--- src/rtl/merge_rr_pkg.sv ---
// Shared types and width helpers for the N-master to 1-slave round-robin merge.
package merge_rr_pkg;

  // Bus flavour: data bus carries {valid,addr,wdata,wstrb}, instruction bus {valid,addr}.
  typedef enum logic {
    BUS_D = 1'b0,
    BUS_I = 1'b1
  } bus_type_e;

  localparam int DATA_W     = 32;
  localparam int STRB_W     = DATA_W / 8;
  // Response is {rdata, ready}; ready sits in bit 0.
  localparam int BUS_RESP_W = DATA_W + 1;

  typedef enum logic {
    ST_IDLE = 1'b0,
    ST_BUSY = 1'b1
  } state_e;

  // Request width for a bus flavour; valid is always the MSB.
  function automatic int bus_req_w(bus_type_e t, int addr_w);
    return (t == BUS_D) ? (1 + addr_w + DATA_W + STRB_W) : (1 + addr_w);
  endfunction

  // Index width for a set of n masters.
  function automatic int n_w(int n);
    return $clog2(n);
  endfunction

endpackage

--- src/rtl/merge_rr_arbiter.sv ---
// Combinational rotate-mask round-robin priority encoder.
// Scans last+1, last+2, ... (mod N) and reports the first requester.
module rr_arbiter
  import merge_rr_pkg::*;
#(
  parameter  int N = 2,
  localparam int W = n_w(N)
) (
  input  logic [N-1:0] req,
  input  logic [W-1:0] last,
  input  logic         en,
  output logic [W-1:0] gnt_idx,
  output logic         gnt_vld
);

  // One extra bit so last + i never overflows before the explicit wrap.
  logic [W:0] cand;

  // Pick the first requester after last; walking the scan backwards lets the nearest win.
  always_comb begin
    // NOTE: every output of a combinational block gets a default first, otherwise an unassigned path infers a latch.
    gnt_idx = '0;
    gnt_vld = 1'b0;
    cand    = '0;
    for (int i = N; i >= 1; i--) begin
      // NOTE: blocking assignments here, because cand must be updated before it is used on the next line.
      cand = {1'b0, last} + (W+1)'(i);
      if (cand >= (W+1)'(N)) begin
        cand = cand - (W+1)'(N);
      end
      if (en && req[cand[W-1:0]]) begin
        gnt_idx = cand[W-1:0];
        gnt_vld = 1'b1;
      end
    end
  end

endmodule

--- src/rtl/merge_rr.sv ---
// N-master to 1-slave merge: round-robin arbitration, one transaction at a time,
// slave response routed only to the granted master.
module merge_rr
  import merge_rr_pkg::*;
#(
  parameter  bus_type_e TYPE      = BUS_D,
  parameter  int        N_MASTERS = 2,
  parameter  int        ADDR_W    = 32,
  localparam int        REQ_W     = bus_req_w(TYPE, ADDR_W),
  localparam int        IDX_W     = n_w(N_MASTERS)
) (
  input  logic                            clk,
  input  logic                            rst,
  input  logic [N_MASTERS*REQ_W-1:0]      m_req,
  output logic [N_MASTERS*BUS_RESP_W-1:0] m_resp,
  output logic [REQ_W-1:0]                s_req,
  input  logic [BUS_RESP_W-1:0]           s_resp
);

  state_e           state_q, state_d;
  logic [IDX_W-1:0] grant_q, grant_d;
  logic [IDX_W-1:0] last_q,  last_d;

  logic [N_MASTERS-1:0] m_valid;
  logic                 gnt_valid;
  logic [IDX_W-1:0]     arb_idx;
  logic                 arb_vld;

  // Gather each master's valid bit (MSB of its request slice).
  always_comb begin
    m_valid = '0;
    for (int i = 0; i < N_MASTERS; i++) begin
      m_valid[i] = m_req[i*REQ_W + REQ_W - 1];
    end
  end

  assign gnt_valid = m_valid[grant_q];

  // Arbitration only counts in IDLE, so a new grant is always decided in a fresh IDLE cycle.
  rr_arbiter #(
    .N(N_MASTERS)
  ) u_arb (
    .req    (m_valid),
    .last   (last_q),
    .en     (state_q == ST_IDLE),
    .gnt_idx(arb_idx),
    .gnt_vld(arb_vld)
  );

  // State, grant and last registers; last resets to N-1 so master 0 wins the first tie.
  always_ff @(posedge clk) begin
    if (rst) begin
      state_q <= ST_IDLE;
      grant_q <= '0;
      last_q  <= IDX_W'(N_MASTERS - 1);
    end else begin
      // NOTE: non-blocking assignments for all registered state so every flop samples pre-edge values.
      state_q <= state_d;
      grant_q <= grant_d;
      last_q  <= last_d;
    end
  end

  // Next-state logic plus request mux and response demux.
  always_comb begin
    state_d = state_q;
    grant_d = grant_q;
    last_d  = last_q;
    s_req   = '0;
    m_resp  = '0;
    case (state_q)
      ST_IDLE: begin
        if (arb_vld) begin
          state_d = ST_BUSY;
          grant_d = arb_idx;
        end
      end
      ST_BUSY: begin
        s_req = m_req[int'(grant_q)*REQ_W +: REQ_W];
        m_resp[int'(grant_q)*BUS_RESP_W +: BUS_RESP_W] = s_resp;
        // Leave on the slave's ready pulse or when the granted master aborts.
        if (s_resp[0] || !gnt_valid) begin
          state_d = ST_IDLE;
          last_d  = grant_q;
        end
      end
      default: state_d = ST_IDLE;
    endcase
  end

endmodule

--- config.mk ---
export PLATFORM = asap7
export DESIGN_NAME = merge_rr
export DESIGN_NICKNAME = d
export VERILOG_FILES = /design/src/rtl/merge_rr_pkg.sv /design/src/rtl/merge_rr_arbiter.sv /design/src/rtl/merge_rr.sv
export SDC_FILE = /design/constraint.sdc
export NUM_CORES = 1
export LEC_CHECK = 0
export BUFFER_PORTS_ARGS = -buffer_cell BUFx2_ASAP7_75t_R
export CORE_MARGIN = 0.5
export CORE_UTILIZATION = 30
export CORNER = WC
export DETAILED_ROUTE_END_ITERATION = 10
export PLACE_DENSITY = 0.75
export SLEW_MARGIN = 20
export SYNTH_ARGS = -nofsm -noshare
export SYNTH_HDL_FRONTEND = slang
export SYNTH_HIERARCHICAL = 1
export SYNTH_MINIMUM_KEEP_SIZE = 0
export SYNTH_SLANG_ARGS = --single-unit
--- constraint.sdc ---
# times in ps, capacitances in fF
create_clock -name clk -period 400 [get_ports clk]
set_input_delay 80 -clock clk [delete_from_list [all_inputs] [get_ports clk]]
set_output_delay 80 -clock clk [all_outputs]
set_load 5 [all_outputs]
==> Yosys cells after proc, flatten, opt, wreduce, memory -nomap -nowiden <==
Index checks and enable logic that the tools add are counted.
Widths: inputs -> output; s select.
{ "word_totals": {"wordCells": 43, "regBits": 3, "inputBits": 173} }
{ "classes": {"n_mul": 2, "mux": 17, "n_reduce_logical": 6, "shifts": 3, "n_lt_le_gt_ge": 5, "n_addsub": 5, "n_bitwise": 2} }
{ "ops": {"columns": ["cell", "count"], "rows": [
  ["$shiftx 138x9->69", 1],
  ["$mux 69", 1],
  ["$and 66x66->66", 1],
  ["$mux 66", 1],
  ["$shift 33x33->66 const A", 1],
  ["$shiftx 33x33->66", 1],
  ["$neg 7->33", 1],
  ["$mux 1", 14],
  ["$mul 1x7->8 const B", 1],
  ["$mul 1x6->7 const B", 1],
  ["$lt 1x2->1 const B", 3],
  ["$ge 2x2->1 const B", 2],
  ["$reduce_and 2->1", 2],
  ["$add 1x1->2 const B", 1],
  ["$add 1x2->2 const B", 1],
  ["$logic_and 1x1->1", 2],
  ["$pmux 1 s2", 1],
  ["$sub 1x1->1 const B", 2],
  ["$logic_not 1->1", 1],
  ["$logic_or 1x1->1", 1],
  ["$not 1->1", 1]
]} }

==> Longest topological paths before layout <==
Gate-level depths: netlist of the first run.
{ "depth": {"word_depth": 10, "ltp_mapped": 5, "depth_no_buf": 4} }

==> Hierarchy <==
The synthesis of the first run kept the hierarchy.
{ "by_module_without_submodules": {"columns": ["module", "area_each_um2", "cells_per_inst", "instances"], "rows": [
  ["merge_rr", 29.043, 323, 1],
  ["rr_arbiter", 0.292, 3, 1]
]} }

==> Worst setup path after synthesis of the first run <==
OpenSTA, ideal clock, no wires.
{ "synth_path": {"kind": "reg2out", "start": "reg state_q", "end": "out m_resp[31]", "arrival_ps": 300.3, "stages_incl_launch_ff": 5, "setup_slack_ps": 19.7, "path_cell_list": "DFFHQNx1 -> INVx1 -> BUFx4f -> BUFx2 -> AND3x1"} }
{ "synth_between": {"elab_chain_len": 1} }
{ "synth_lines": {"columns": ["element", "line_no", "text"], "rows": [
  ["start: declaration", "merge_rr.sv:20", "state_e state_q, state_d;"],
  ["start signal: assignment", "merge_rr.sv:58", "state_q <= state_d;"],
  ["$mux 66", "merge_rr.sv:71", "case (state_q)"],
  ["end: declaration", "merge_rr.sv:15", "output logic [N_MASTERS*BUS_RESP_W-1:0] m_resp,"]
]} }
Every way passes these cells.

==> Worst setup path in the final report of the first run <==
{ "layout_path": {"start": "reg grant_q", "end": "out s_req[47]"} }
{ "layout_between": {"elab_chain_len": 3} }
{ "layout_lines": {"columns": ["element", "line_no", "text"], "rows": [
  ["start: declaration", "merge_rr.sv:21", "logic [IDX_W-1:0] grant_q, grant_d;"],
  ["start signal: assignment", "merge_rr.sv:59", "grant_q <= grant_d;"],
  ["$mul 1x7->8", "merge_rr.sv:79", "s_req = m_req[int'(grant_q)*REQ_W +: REQ_W];"],
  ["$shiftx 138x9->69", "merge_rr.sv:79", null],
  ["$mux 69", "merge_rr.sv:71", null],
  ["end: declaration", "merge_rr.sv:16", "output logic [REQ_W-1:0] s_req,"]
]} }
Every way passes these cells.

==> results of run 1 <==
## layout make-up
| type | instances | area (sq um) | share of cell area, % |
|---|---|---|---|
| inverter | 5 | 0.3062 | 0.5262 |
| timing repair buffer | 334 | 29.35 | 50.44 |
| multi-input combinational | 285 | 25.24 | 43.37 |
| clock buffer | 4 | 0.2916 | 0.5011 |
| sequential | 3 | 0.9040 | 1.553 |
| tap | 72 | 2.100 | 3.608 |
## synthesized netlist by cell type, drive strengths merged
cell type,count
AND2,169
AND3,34
AO21,68
AO221,1
AOI21,1
BUF,33
DFFHQN,3
INV,5
NAND2,4
NOR2,2
OA21,2
OA211,1
OAI21,1
OR2,1
OR3,1
## path summary, 6_finish.rpt
kind / endpoint / start / slack (ps) / cells after the start
worst max-delay path: s_req[47] / grant_q / -58 / 6
worst min-delay path: state_q / rst / 49 / 2
worst max register to register: state_q / grant_q / 71 / 5
worst min register to register: last_q / last_q / 108 / 2
## cell families (layout without fill, tap and decap cells)
kind of cell / after synthesis / after routing / synth area share [%]
buffers and inverters: 38 / 343 / 11.38
flip-flops: 3 / 3 / 2.982
AND/OR/NAND/NOR: 211 / 211 / 62.97
AO/OA/AOI/OAI: 74 / 74 / 22.66
## power by group through the flow
stage | clock [W] | combinational (W) | sequential [W]
floorplan | 0 | 0.000132 | 0.00000981
global route | 0.0000120 | 0.000216 | 0.00000950
CTS | 0.0000116 | 0.000205 | 0.00000944
detailed placement | 0 | 0.000187 | 0.00000943
finish | 0.0000116 | 0.000208 | 0.00000945
global placement | 0 | 0.000185 | 0.00000941
## per-layer routing
| layer | vias to the layer above | wire [microns] | track usage [%] |
|---|---|---|---|
| M4 | 130 | 198 | 7.535 |
| M1 | 1661 | - | - |
| M5 | 0 | 90 | 5.584 |
| M7 | - | 0 | 0 |
| M6 | 0 | 0 | 0 |
| M3 | 402 | 517 | 22.54 |
| M2 | 1889 | 340 | 21.04 |
## registers in the layout, summed over array words and instances (netlist names)
register and flops:
grant_q 1, state_q 1, last_q 1
## worst register-to-register path, stage by stage, from the launching register on
cell and delay, ps:
DFFHQNx3_ASAP7_75t_R 116, BUFx6f_ASAP7_75t_R 47, OA21x2_ASAP7_75t_R 45, BUFx2_ASAP7_75t_R 33, OR3x1_ASAP7_75t_R 48, AOI21x1_ASAP7_75t_R 19
## through the flow
| step | power (W) | util (%) |
|---|---|---|
| after detailed placement | 0.0001960 | 55.82 |
| after floorplan | 0.0001415 | - |
| after CTS | 0.0002261 | 60.12 |
| after global placement | 0.0001945 | 55.82 |
| final | 0.0002293 | 60.91 |
| after global routing | 0.0002376 | 60.91 |
## repair_timing
action,in CTS,in global routing
endpoints found under the setup margin,130,133
gates cloned,2,0
resized for setup,135,36
setup buffers,2,0
==> reports/results.env, run 1 <==
CP_DATA_ARRIVAL_TIME_PS=378
POST-ROUTE-MIN-PERIOD_PS=458.5
CELLS_TRAVERSED_ALONG_THE_WORST_TIMING_PATH='BUFx6f -> BUFx12f -> AND2x2 -> AO21x1 -> AND2x2 -> BUFx6f'
FINALHOLDVIOLATIONS=0
WL_MM=1.147
DRT.ANTENNA.VIOLATING_NETS=0
INTERNAL-POWER_W=0.0001268
VIOLATIONS='setup timing'
REGISTER_AREA_SHARE_AFTER_SYNTHESIS_PCT=2.982
DPL_WORST_SLACK_PS=-10.08
MOST-COMMON-LAYOUT-CELLS='BUFx2_ASAP7_75t_R (249), AND2x2_ASAP7_75t_R (167), AO21x1_ASAP7_75t_R (68), BUFx6f_ASAP7_75t_R (47), AND3x1_ASAP7_75t_R (33)'
YOSYS-TOP-CELLS-AREA='AND2x2_ASAP7_75t_R (50%), AO21x1_ASAP7_75t_R (20%), AND3x1_ASAP7_75t_R (9.8%)'
MAX_FREQ_GHz=2.181
GRT_SETUP_UNREPAIRED='yes'
FINAL_NET_COUNT=805
CTS-HTREE-LEVELS=1
YOSYS_SYNTHESIS_WARNING_COUNT=33
WORST_SLEW_PIN_SLEW_PS=84.37
DPL_CELL_AREA_SQ_UM=53.32
VIAS=4082
INITIAL_CORE_UTIL_PCT=30.71
SYNTH_SEQ_CELLS=3
GRT_START_MAX_NET_PINS=45
WORST_HOLD_SLACK_AFTER_FINAL_LAYOUT_PS=49.18
DETAIL_ROUTE.ITER0.VIOLATIONS=107
NUM_ROWS=36
DP_HPWL_MICRONS=963.8
DRT_DRC_VIOLATIONS_LEFT=0
WORST-PATH-MAX-FANOUT=17
POWER.SHARE.COMBINATIONAL_PCT=90.8
CTSLONGESTPATHBUFFERS=2
SLOWEST_STAGE='DFFHQNx3_ASAP7_75t_R'
CP_DATA_REQUIRED_TIME_PS=320
SYNTH_CELL_TYPE_COUNT=21
HOLD_CLASS='input pin to flip-flop'
TRITONCTS_BUFFER_COUNT=3
DIODES=0
LAYOUT.CELL_AREA.NON_FILLER_SQ_UM=58.19
POWER.SEQUENTIAL.FRACTION_PCT=4.1
TRITONCTS_CLOCK_TREE='done'
GRT_PASS1_VIAS=4219
CLOCK_POWER_SHARE_PCT=5.1
NUMBER_OF_BUFFERS_INSERTED_BY_HOLD_REPAIR_AT_CTS=0
CLOCK_SINK_COUNT=3
FINALSETUPVIOLCOUNT=130
DESIGN.DIE.AREA_SQ_UM=118.5
CTS-ROOT-BUF='BUFx2_ASAP7_75t_R'
TIMING.MAX_CAP.VIOLATIONS=0
FIRSTDRTPASSITERS=4
CLOCK_LATENCY_ON_THE_WORST_SKEW_PAIR_PS=51
STATIC-LEAKAGE-POWER_nW=1080
AREA_GROWTH_PCT=98.36
FILLERINSTANCES=512
SYN_INST=326
DESIGN.CORE.AREA_SQ_UM=95.53
FINAL_COMMON_CELL='BUFx2_ASAP7_75t_R'
OUTCOME='complete, but fails checks'
FIN_TNS_SETUP_PS=-5696
FLOORPLAN.DIE.WIDTH_MICRONS=10.89
DESIGN.PORTCOUNT=308
FINAL.SETUP_SKEW_PS=2.148
VIASPERCELL=5.807
DRT-WIRELENGTH-PER-CELL_MICRONS=1.632
SYNTH_AREA_PER_CELL_SQ_UM=0.08998
WORSTSETUPSTARTPOINTTYPE='flip-flop'
TIMING.FINAL.CRIT_SHARE_PCT=114.6
CRITICAL_PATH.N_BUFFERS_INVERTERS=3
PORT-BUFFER-COUNT=307
NETLIST_AREA_SQ_UM=29.34
DIE_Y_MICRONS=10.89
LAYOUTNONFILLERINSTCOUNT=703
SLEW_HEADROOM_PCT=73.63
YOSYSTOPAREACELL='AND2x2_ASAP7_75t_R'
MAX_STAGE_DELAY_PS=116
GLOBAL_ROUTE.USAGE.TOTAL_PCT=11.57
SYN-NUM-NETS=499
IR_WORST_VDD_mV=1.397
POST_SYNTH_TOP_AREA_SHARE_PCT=50.40
POWER.NET_SWITCHING_W=0.0001013
LAYOUT-DRIVE-GT1-SHARE_PCT=81.62
LAYOUT_SETUP_WS_PS=-58.46
GLOBALROUTE.TOTALOVERFLOW=0
TIMING_WORST_SETUP_PATH_TYPE='flip-flop to output port'
DP_CELLS=695
CLKTRANSATPATHREGS_PS=16
FINALWEIGHTEDCONGESTION=0.6089
SETUP.WORST_PATH.END_CLASS='output port'
GRT_FIRST_PASS_WIRELENGTH_MM=1.838
FINALMAXSLEWVIOLATIONS=0
PWR_DENSITY_CELL_mW_PER_MM2=3940
CP_TOP_FAMILY='flip-flops'
POWER_SWITCHING_SHARE_PCT=44.20
Power figures use the tool's default switching activity.
==> run 2, diff against run 1 <==
--- a/config.mk
+++ b/config.mk
@@ -11,6 +11,7 @@
 export CORNER = WC
 export DETAILED_ROUTE_END_ITERATION = 10
 export PLACE_DENSITY = 0.75
+export REMOVE_ABC_BUFFERS = 1
 export SLEW_MARGIN = 20
 export SYNTH_ARGS = -nofsm -noshare
 export SYNTH_HDL_FRONTEND = slang
==> run 2 against run 1 <==
  * The run still ends with setup timing unresolved
  * Clock skew grew 0.13 ps
  * Via count decreased by 1.0%
  * Global-route usage grew 0.39 points
  * Worst hold slack is essentially flat
  * Critical path type unchanged
  * Critical endpoint is now s_req[29]
  * Largest power group unchanged
==> reports/results.env, run 2 (same netlist as run 1, synthesis figures left out) <==
OUTCOME='complete, but fails checks'
CTSLONGESTPATHBUFFERS=2  # unchanged
DRT-WIRELENGTH-PER-CELL_MICRONS=1.777  # +8.9%
LAYOUTNONFILLERINSTCOUNT=698  # -0.71%
TIMING.REG2REG.WORST_PATH_DEPTH=6  # +1
STATIC-LEAKAGE-POWER_nW=1196  # +11%
DRT.ANTENNA.VIOLATING_NETS=0  # unchanged
REG_TOP3='grant_q (1), last_q (1), state_q (1)'
SLOWEST_STAGE='DFFHQNx3_ASAP7_75t_R'
TIMING_WORST_SETUP_PATH_TYPE='flip-flop to output port'
FILLERINSTANCES=518  # +1.2%
GRT_FIRST_PASS_WIRELENGTH_MM=1.880  # +2.3%
FINAL_COMMON_CELL='BUFx2_ASAP7_75t_R'
DRT_DRC_VIOLATIONS_LEFT=0  # unchanged
M3_LENGTH_MICRONS=552  # +6.8%
DETAIL_ROUTE.ITER0.VIOLATIONS=56  # -48%
M4_WIRE_LENGTH_MICRONS=217  # +9.6%
GRT_PASS1_VIAS=4125  # -2.2%
MAX_STAGE_DELAY_PS=116  # about the same
FIRSTDRTPASSITERS=3  # -1
CRITPATHLAUNCH='grant_q'
CLKTRANSATPATHREGS_PS=16  # about the same
CP_DATA_ARRIVAL_TIME_PS=377  # -2 ps
FINAL_NET_COUNT=800  # -0.62%
FINALWEIGHTEDCONGESTION=0.6836  # +12%
POST-ROUTE-MIN-PERIOD_PS=456.6  # -1.884 ps
NUM_ROWS=36  # unchanged
TIMING.MAX_CAP.VIOLATIONS=0  # unchanged
LAYOUT_SETUP_WS_PS=-56.57  # +1.884 ps
PORT-BUFFER-COUNT=307  # unchanged
DESIGN.CORE.AREA_SQ_UM=95.53  # unchanged
MAX_FREQ_GHz=2.190  # +0.41%
WL_MM=1.240  # +8.1%
PWR_DENSITY_CELL_mW_PER_MM2=3952  # +0.30%
WORST-PATH-MAX-FANOUT=22  # +5
SLEW_HEADROOM_PCT=71.20  # -2.4 points
GLOBAL_ROUTE.USAGE.TOTAL_PCT=11.95  # +0.39 points
FLOORPLAN.DIE.WIDTH_MICRONS=10.89  # unchanged
AREA_GROWTH_PCT=105.5
CELLS_TRAVERSED_ALONG_THE_WORST_TIMING_PATH='BUFx6f -> BUFx12f -> AND2x2 -> AO21x1 -> AND2x2 -> BUFx6f'
TRITONCTS_CLOCK_TREE='done'
GRT_START_MAX_NET_PINS=45  # unchanged
VIASPERCELL=5.789  # -0.30%
GLOBALROUTE.TOTALOVERFLOW=0  # unchanged
VIOLATIONS='setup timing'
DESIGN.PORTCOUNT=308  # unchanged
IR_WORST_VDD_mV=1.486  # +6.4%
CLOCK_LATENCY_ON_THE_WORST_SKEW_PAIR_PS=51  # about the same
DP_CELLS=689  # -0.86%
CLOCK_SINK_COUNT=3  # unchanged
GRT_SETUP_UNREPAIRED='yes'
WORST_HOLD_PATH.NUM_CELLS=2  # unchanged
WL_M2_MICRONS=374  # +10%
LAYOUT-DRIVE-GT1-SHARE_PCT=81.47  # -0.15 points
CP_DATA_REQUIRED_TIME_PS=320  # about the same
WORST_SLEW_PIN_SLEW_PS=92.14  # +7.774 ps
WORST_HOLD_SLACK_AFTER_FINAL_LAYOUT_PS=49.16  # -0.01950 ps
FINAL.SETUP_SKEW_PS=2.276  # +0.1280 ps
SETUP.REG_TO_REG.WORST_SLACK_PS=74  # +3 ps
TIMING.FINAL.CRIT_SHARE_PCT=114.1  # -0.47 points
CTS-HTREE-LEVELS=1  # unchanged
DP_HPWL_MICRONS=989.4  # +2.7%
INITIAL_CORE_UTIL_PCT=30.71  # unchanged
WORST_HOLD_STARTPOINT='rst'
TRITONCTS_BUFFER_COUNT=3  # unchanged
DESIGN.DIE.AREA_SQ_UM=118.5  # unchanged
RR_ENDPOINT='last_q'
VIAS=4041  # -1.0%
WORSTSETUPSTARTPOINTTYPE='flip-flop'
HOLD_PATH_END='state_q'
FINALHOLDVIOLATIONS=0  # unchanged
FINALMAXSLEWVIOLATIONS=0  # unchanged
DIODES=0  # unchanged
DIE_Y_MICRONS=10.89  # unchanged
MOST-COMMON-LAYOUT-CELLS='BUFx2_ASAP7_75t_R (201), AND2x2_ASAP7_75t_R (163), BUFx6f_ASAP7_75t_R (79), AO21x1_ASAP7_75t_R (68), BUFx3_ASAP7_75t_R (48)'
HOLD_CLASS='input pin to flip-flop'
R2R_START='grant_q'
SETUP.WORST_PATH.END_CLASS='output port'
CTS-ROOT-BUF='BUFx2_ASAP7_75t_R'
FINALSETUPVIOLCOUNT=133  # +2.3%
## run 2: cell types whose count changed in the layout (fill, tap and decap cells not counted), sizes merged
cell / delta
BUF: -5
## run 2: layout make-up
class	instances	area, sq um	area share, %
multi-input combinational	285	25.47	42.25
sequential	3	0.9040	1.499
tap	72	2.100	3.482
timing repair buffer	329	31.24	51.83
clock buffer	4	0.2916	0.4837
inverter	5	0.2770	0.4595
## run 2: critical path, delay by kind of cell (launching register included)
family                 cells  cell delay [ps]
AO/OA/AOI/OAI              1               34
AND/OR/NAND/NOR            2               68
buffers and inverters      3              102
flip-flops                 1              116
## run 2: worst max path at each step
stage / endpoint / slack (ps)
2_1_floorplan: s_req[0] / -545
3_3_place_gp: s_req[30] / -2
3_5_place_dp: s_req[30] / -5
4_1_cts: s_req[59] / -53
5_1_grt: s_req[67] / -64
6_report: s_req[29] / -57
## run 2: metal layers
metal | GRT usage (%) | part of all wire [%]
M2 | 22.00 | 30
M3 | 23.08 | 45
M4 | 8.540 | 18
M5 | 4.995 | 7.7
M6 | 0 | 0
M7 | 0 | 0
## run 2: where the power goes
part	switching, W	internal, W	total [W]
Sequential	0.000000851	0.00000858	0.00000944
Clock	0.00000397	0.00000776	0.0000117
Combinational	0.0000985	0.000117	0.000217
## run 2: metrics by stage
step / utilization (%) / instance area, sq um / power [W] / TNS [ps] / worst slack [ps]
floorplan: - / 26.23 / 0.0001375 / -65026 / -544.8
global placement: 55.17 / 52.71 / 0.0001920 / -4.539 / -1.701
detailed placement: 55.17 / 52.71 / 0.0001934 / -100.0 / -4.757
CTS: 61.83 / 59.06 / 0.0002331 / -5526 / -52.85
global route: 63.11 / 60.29 / 0.0002462 / -6684 / -64.50
finish: 63.11 / 60.29 / 0.0002382 / -5511 / -56.57
## run 2: repair_timing
action / in CTS / in global routing
gates cloned: 1 / 2
hold buffers: 0 / 0
setup endpoints to repair: 134 / 135
hold endpoints to repair: 0 / 0
gates resized for setup: 230 / 41
setup buffers: 2 / 0
pin swaps: 0 / 2
==> run 3, diff against run 2 <==
--- a/config.mk
+++ b/config.mk
@@ -6,11 +6,11 @@
 export NUM_CORES = 1
 export LEC_CHECK = 0
 export BUFFER_PORTS_ARGS = -buffer_cell BUFx2_ASAP7_75t_R
-export CORE_MARGIN = 0.5
-export CORE_UTILIZATION = 30
+export CORE_AREA = 0.5 0.5 10.2 10.4
 export CORNER = WC
 export DETAILED_ROUTE_END_ITERATION = 10
-export PLACE_DENSITY = 0.75
+export DIE_AREA = 0 0 10.7 10.9
+export PLACE_DENSITY = 0.78
 export REMOVE_ABC_BUFFERS = 1
 export SLEW_MARGIN = 20
 export SYNTH_ARGS = -nofsm -noshare
==> run 3 against run 2 <==
  * The flow still finishes with violations (setup timing)
  * Worst hold slack is essentially flat
  * Flip-flop and latch count is the same
  * Utilization grew 9.2 points
  * Final area grew 12%
  * Combinational power grew 11%
  * Sequential share of layout area shrank 0.16 points
  * Worst setup slack gained 3.4 ps
  * Die area shrank 1.6%
  * Clock power shrank 3%
  * Clock skew shrank 0.49 ps
  * Critical endpoint is now s_req[40]
==> reports/results.env, run 3 (same netlist as run 1, synthesis figures left out) <==
GLOBAL_ROUTE.USAGE.TOTAL_PCT=11.67  # -0.28 points
DESIGN.DIE.AREA_SQ_UM=116.6  # -1.6%
STATIC-LEAKAGE-POWER_nW=1495  # +25%
LAYOUT_SETUP_WS_PS=-53.13  # +3.449 ps
CRITICAL_PATH.N_BUFFERS_INVERTERS=3  # unchanged
WL_M2_MICRONS=408  # +9.1%
POWER.SEQUENTIAL.FRACTION_PCT=3.7  # -0.3 points
SETUP.WORST_PATH.END_CLASS='output port'
FINAL.SETUP_SKEW_PS=1.786  # -0.4905 ps
GRT_START_MAX_NET_PINS=56  # +24%
GRT_FIRST_PASS_WIRELENGTH_MM=1.802  # -4.1%
AREA_GROWTH_PCT=130.2
PWR_DENSITY_CELL_mW_PER_MM2=3869  # -2.1%
CP_DATA_REQUIRED_TIME_PS=320  # about the same
VIAS=4377  # +8.3%
CTSLONGESTPATHBUFFERS=2  # unchanged
POWER.NET_SWITCHING_W=0.0001102  # +6.6%
POWER.SHARE.COMBINATIONAL_PCT=92.0  # +0.9 points
HOLD_CLASS='input pin to flip-flop'
CTS-HTREE-LEVELS=1  # unchanged
R2R_START='grant_q'
MAX_FREQ_GHz=2.207  # +0.76%
REG_TOP3='grant_q (1), last_q (1), state_q (1)'
CLOCK_SINK_COUNT=3  # unchanged
WORST_SLEW_PIN_SLEW_PS=77.86  # -14.28 ps
VIOLATIONS='setup timing'
NUM_ROWS=36  # unchanged
M3_LENGTH_MICRONS=650  # +18%
TIMING.FINAL.CRIT_SHARE_PCT=113.3  # -0.86 points
DESIGN.PORTCOUNT=308  # unchanged
MOST-COMMON-LAYOUT-CELLS='BUFx2_ASAP7_75t_R (178), AND2x2_ASAP7_75t_R (133), BUFx6f_ASAP7_75t_R (117), AO21x1_ASAP7_75t_R (68), BUFx3_ASAP7_75t_R (40)'
WL_MM=1.398  # +13%
MAX_STAGE_DELAY_PS=116  # about the same
TIMING_WORST_SETUP_PATH_TYPE='flip-flop to output port'
M4_WIRE_LENGTH_MICRONS=246  # +13%
PORT-BUFFER-COUNT=307  # unchanged
SLOWEST_STAGE='DFFHQNx3_ASAP7_75t_R'
DRT_DRC_VIOLATIONS_LEFT=0  # unchanged
FINALMAXSLEWVIOLATIONS=0  # unchanged
GLOBALROUTE.TOTALOVERFLOW=0  # unchanged
CLOCK_POWER_SHARE_PCT=4.3  # -0.6 points
WORSTSETUPSTARTPOINTTYPE='flip-flop'
DPL_CELL_AREA_SQ_UM=52.68  # about the same
DRT.ANTENNA.VIOLATING_NETS=0  # unchanged
DP_CELLS=689  # unchanged
FINALSETUPVIOLCOUNT=133  # unchanged
FINAL_NET_COUNT=816  # +2.0%
TRITONCTS_CLOCK_TREE='done'
FIRSTDRTPASSITERS=4  # +1
CP_TOP_FAMILY='flip-flops'
POWER_SWITCHING_SHARE_PCT=42.18  # -1.2 points
LAYOUT.CELL_AREA.NON_FILLER_SQ_UM=67.53  # +12%
WORST_HOLD_STARTPOINT='rst'
CTS-ROOT-BUF='BUFx2_ASAP7_75t_R'
IR_WORST_VDD_mV=1.418  # -4.6%
FINALWEIGHTEDCONGESTION=0.6271  # -8.3%
VIASPERCELL=6.130  # +5.9%
LAYOUTNONFILLERINSTCOUNT=714  # +2.3%
POST-ROUTE-UTIL_PCT=72.28  # +9.2 points
SLEW_HEADROOM_PCT=75.67  # +4.5 points
CLKTRANSATPATHREGS_PS=15  # about the same
CELLS_TRAVERSED_ALONG_THE_WORST_TIMING_PATH='BUFx12f -> BUFx12f -> AND2x2 -> AO21x1 -> AND2x2 -> BUFx6f'
FINAL_COMMON_CELL='BUFx2_ASAP7_75t_R'
WORST-PATH-MAX-FANOUT=18  # -18%
TRITONCTS_BUFFER_COUNT=3  # unchanged
INITIAL_CORE_UTIL_PCT=31.40  # +0.69 points
TIMING.MAX_CAP.VIOLATIONS=0  # unchanged
INTERNAL-POWER_W=0.0001496  # +12%
DPL_WORST_SLACK_PS=-9.676  # -4.919 ps
OUTCOME='complete, but fails checks'
FINALHOLDVIOLATIONS=0  # unchanged
DESIGN.CORE.AREA_SQ_UM=93.43  # -2.2%
DETAIL_ROUTE.ITER0.VIOLATIONS=100  # +79%
CP_DATA_ARRIVAL_TIME_PS=373  # -3 ps
DIODES=0  # unchanged
CLOCK_LATENCY_ON_THE_WORST_SKEW_PAIR_PS=50  # about the same
DP_HPWL_MICRONS=972.8  # -1.7%
POST-ROUTE-MIN-PERIOD_PS=453.1  # -3.449 ps
GRT_PASS1_VIAS=4164  # +0.95%
LAYOUT-DRIVE-GT1-SHARE_PCT=82.24  # +0.77 points
DRT-WIRELENGTH-PER-CELL_MICRONS=1.958  # +10%
GRT_SETUP_UNREPAIRED='yes'
CRITPATHLAUNCH='grant_q'
FLOORPLAN.DIE.WIDTH_MICRONS=10.70  # -1.7%
DIE_Y_MICRONS=10.90  # +0.11%
ROUTED.TOP_LAYER='M5'
run 3: cell types whose count changed in the layout (fill, tap and decap cells not counted), moves of 2 or more:
cell	before	now
BUFx3_ASAP7_75t_R	48	40
AND2x4_ASAP7_75t_R	6	36
BUFx2_ASAP7_75t_R	201	178
BUFx6f_ASAP7_75t_R	79	117
BUFx4f_ASAP7_75t_R	0	2
BUFx12f_ASAP7_75t_R	4	10
AND2x2_ASAP7_75t_R	163	133
run 3: power by group through the flow:
stage                     clock network (W)  registers (W)  logic, W
after floorplan                           0      0.0000154  0.000122
after global placement                    0     0.00000984  0.000182
after detailed placement                  0     0.00000991  0.000183
after CTS                         0.0000114     0.00000943  0.000216
after global routing              0.0000118     0.00000960  0.000248
final                             0.0000113     0.00000954  0.000240
run 3: area by class of cell:
class | count | area [sq um]
sequential | 3 | 0.9040
fill | 413 | 25.89
tap | 72 | 2.100
timing repair buffer | 345 | 36.60
clock buffer | 4 | 0.2916
multi-input combinational | 285 | 27.34
inverter | 5 | 0.3062
run 3: through the flow:
stage	hold WS (ps)	setup TNS, ps	total power, W
after floorplan	71.32	-65026	0.0001375
after global placement	103.0	-60.33	0.0001915
after detailed placement	103.0	-239.3	0.0001932
after CTS	48.35	-5236	0.0002366
after global routing	49.99	-6242	0.0002690
final	49.11	-5092	0.0002613
run 3: per-layer routing:
metal / vias to the layer above / track usage, %
M6: 0 / 0
M3: 444 / 23.33
M4: 132 / 8.520
M1: 1683 / -
M7: - / 0
M2: 2118 / 20.06
M5: 0 / 5.196
run 3: worst paths after layout:
kind | to | slack [ps] | depth (start not counted)
worst min-delay path | state_q | 49 | 2
worst min register to register | last_q | 107 | 2
worst max-delay path | s_req[40] | -53 | 6
worst max register to register | state_q | 51 | 6
run 3: what timing repair did:
item,CTS,global route
gates resized for setup,221,212
cloned,3,7
setup buffers,4,7
pin swaps,0,21
hold buffers,0,0
setup endpoints to repair,135,135
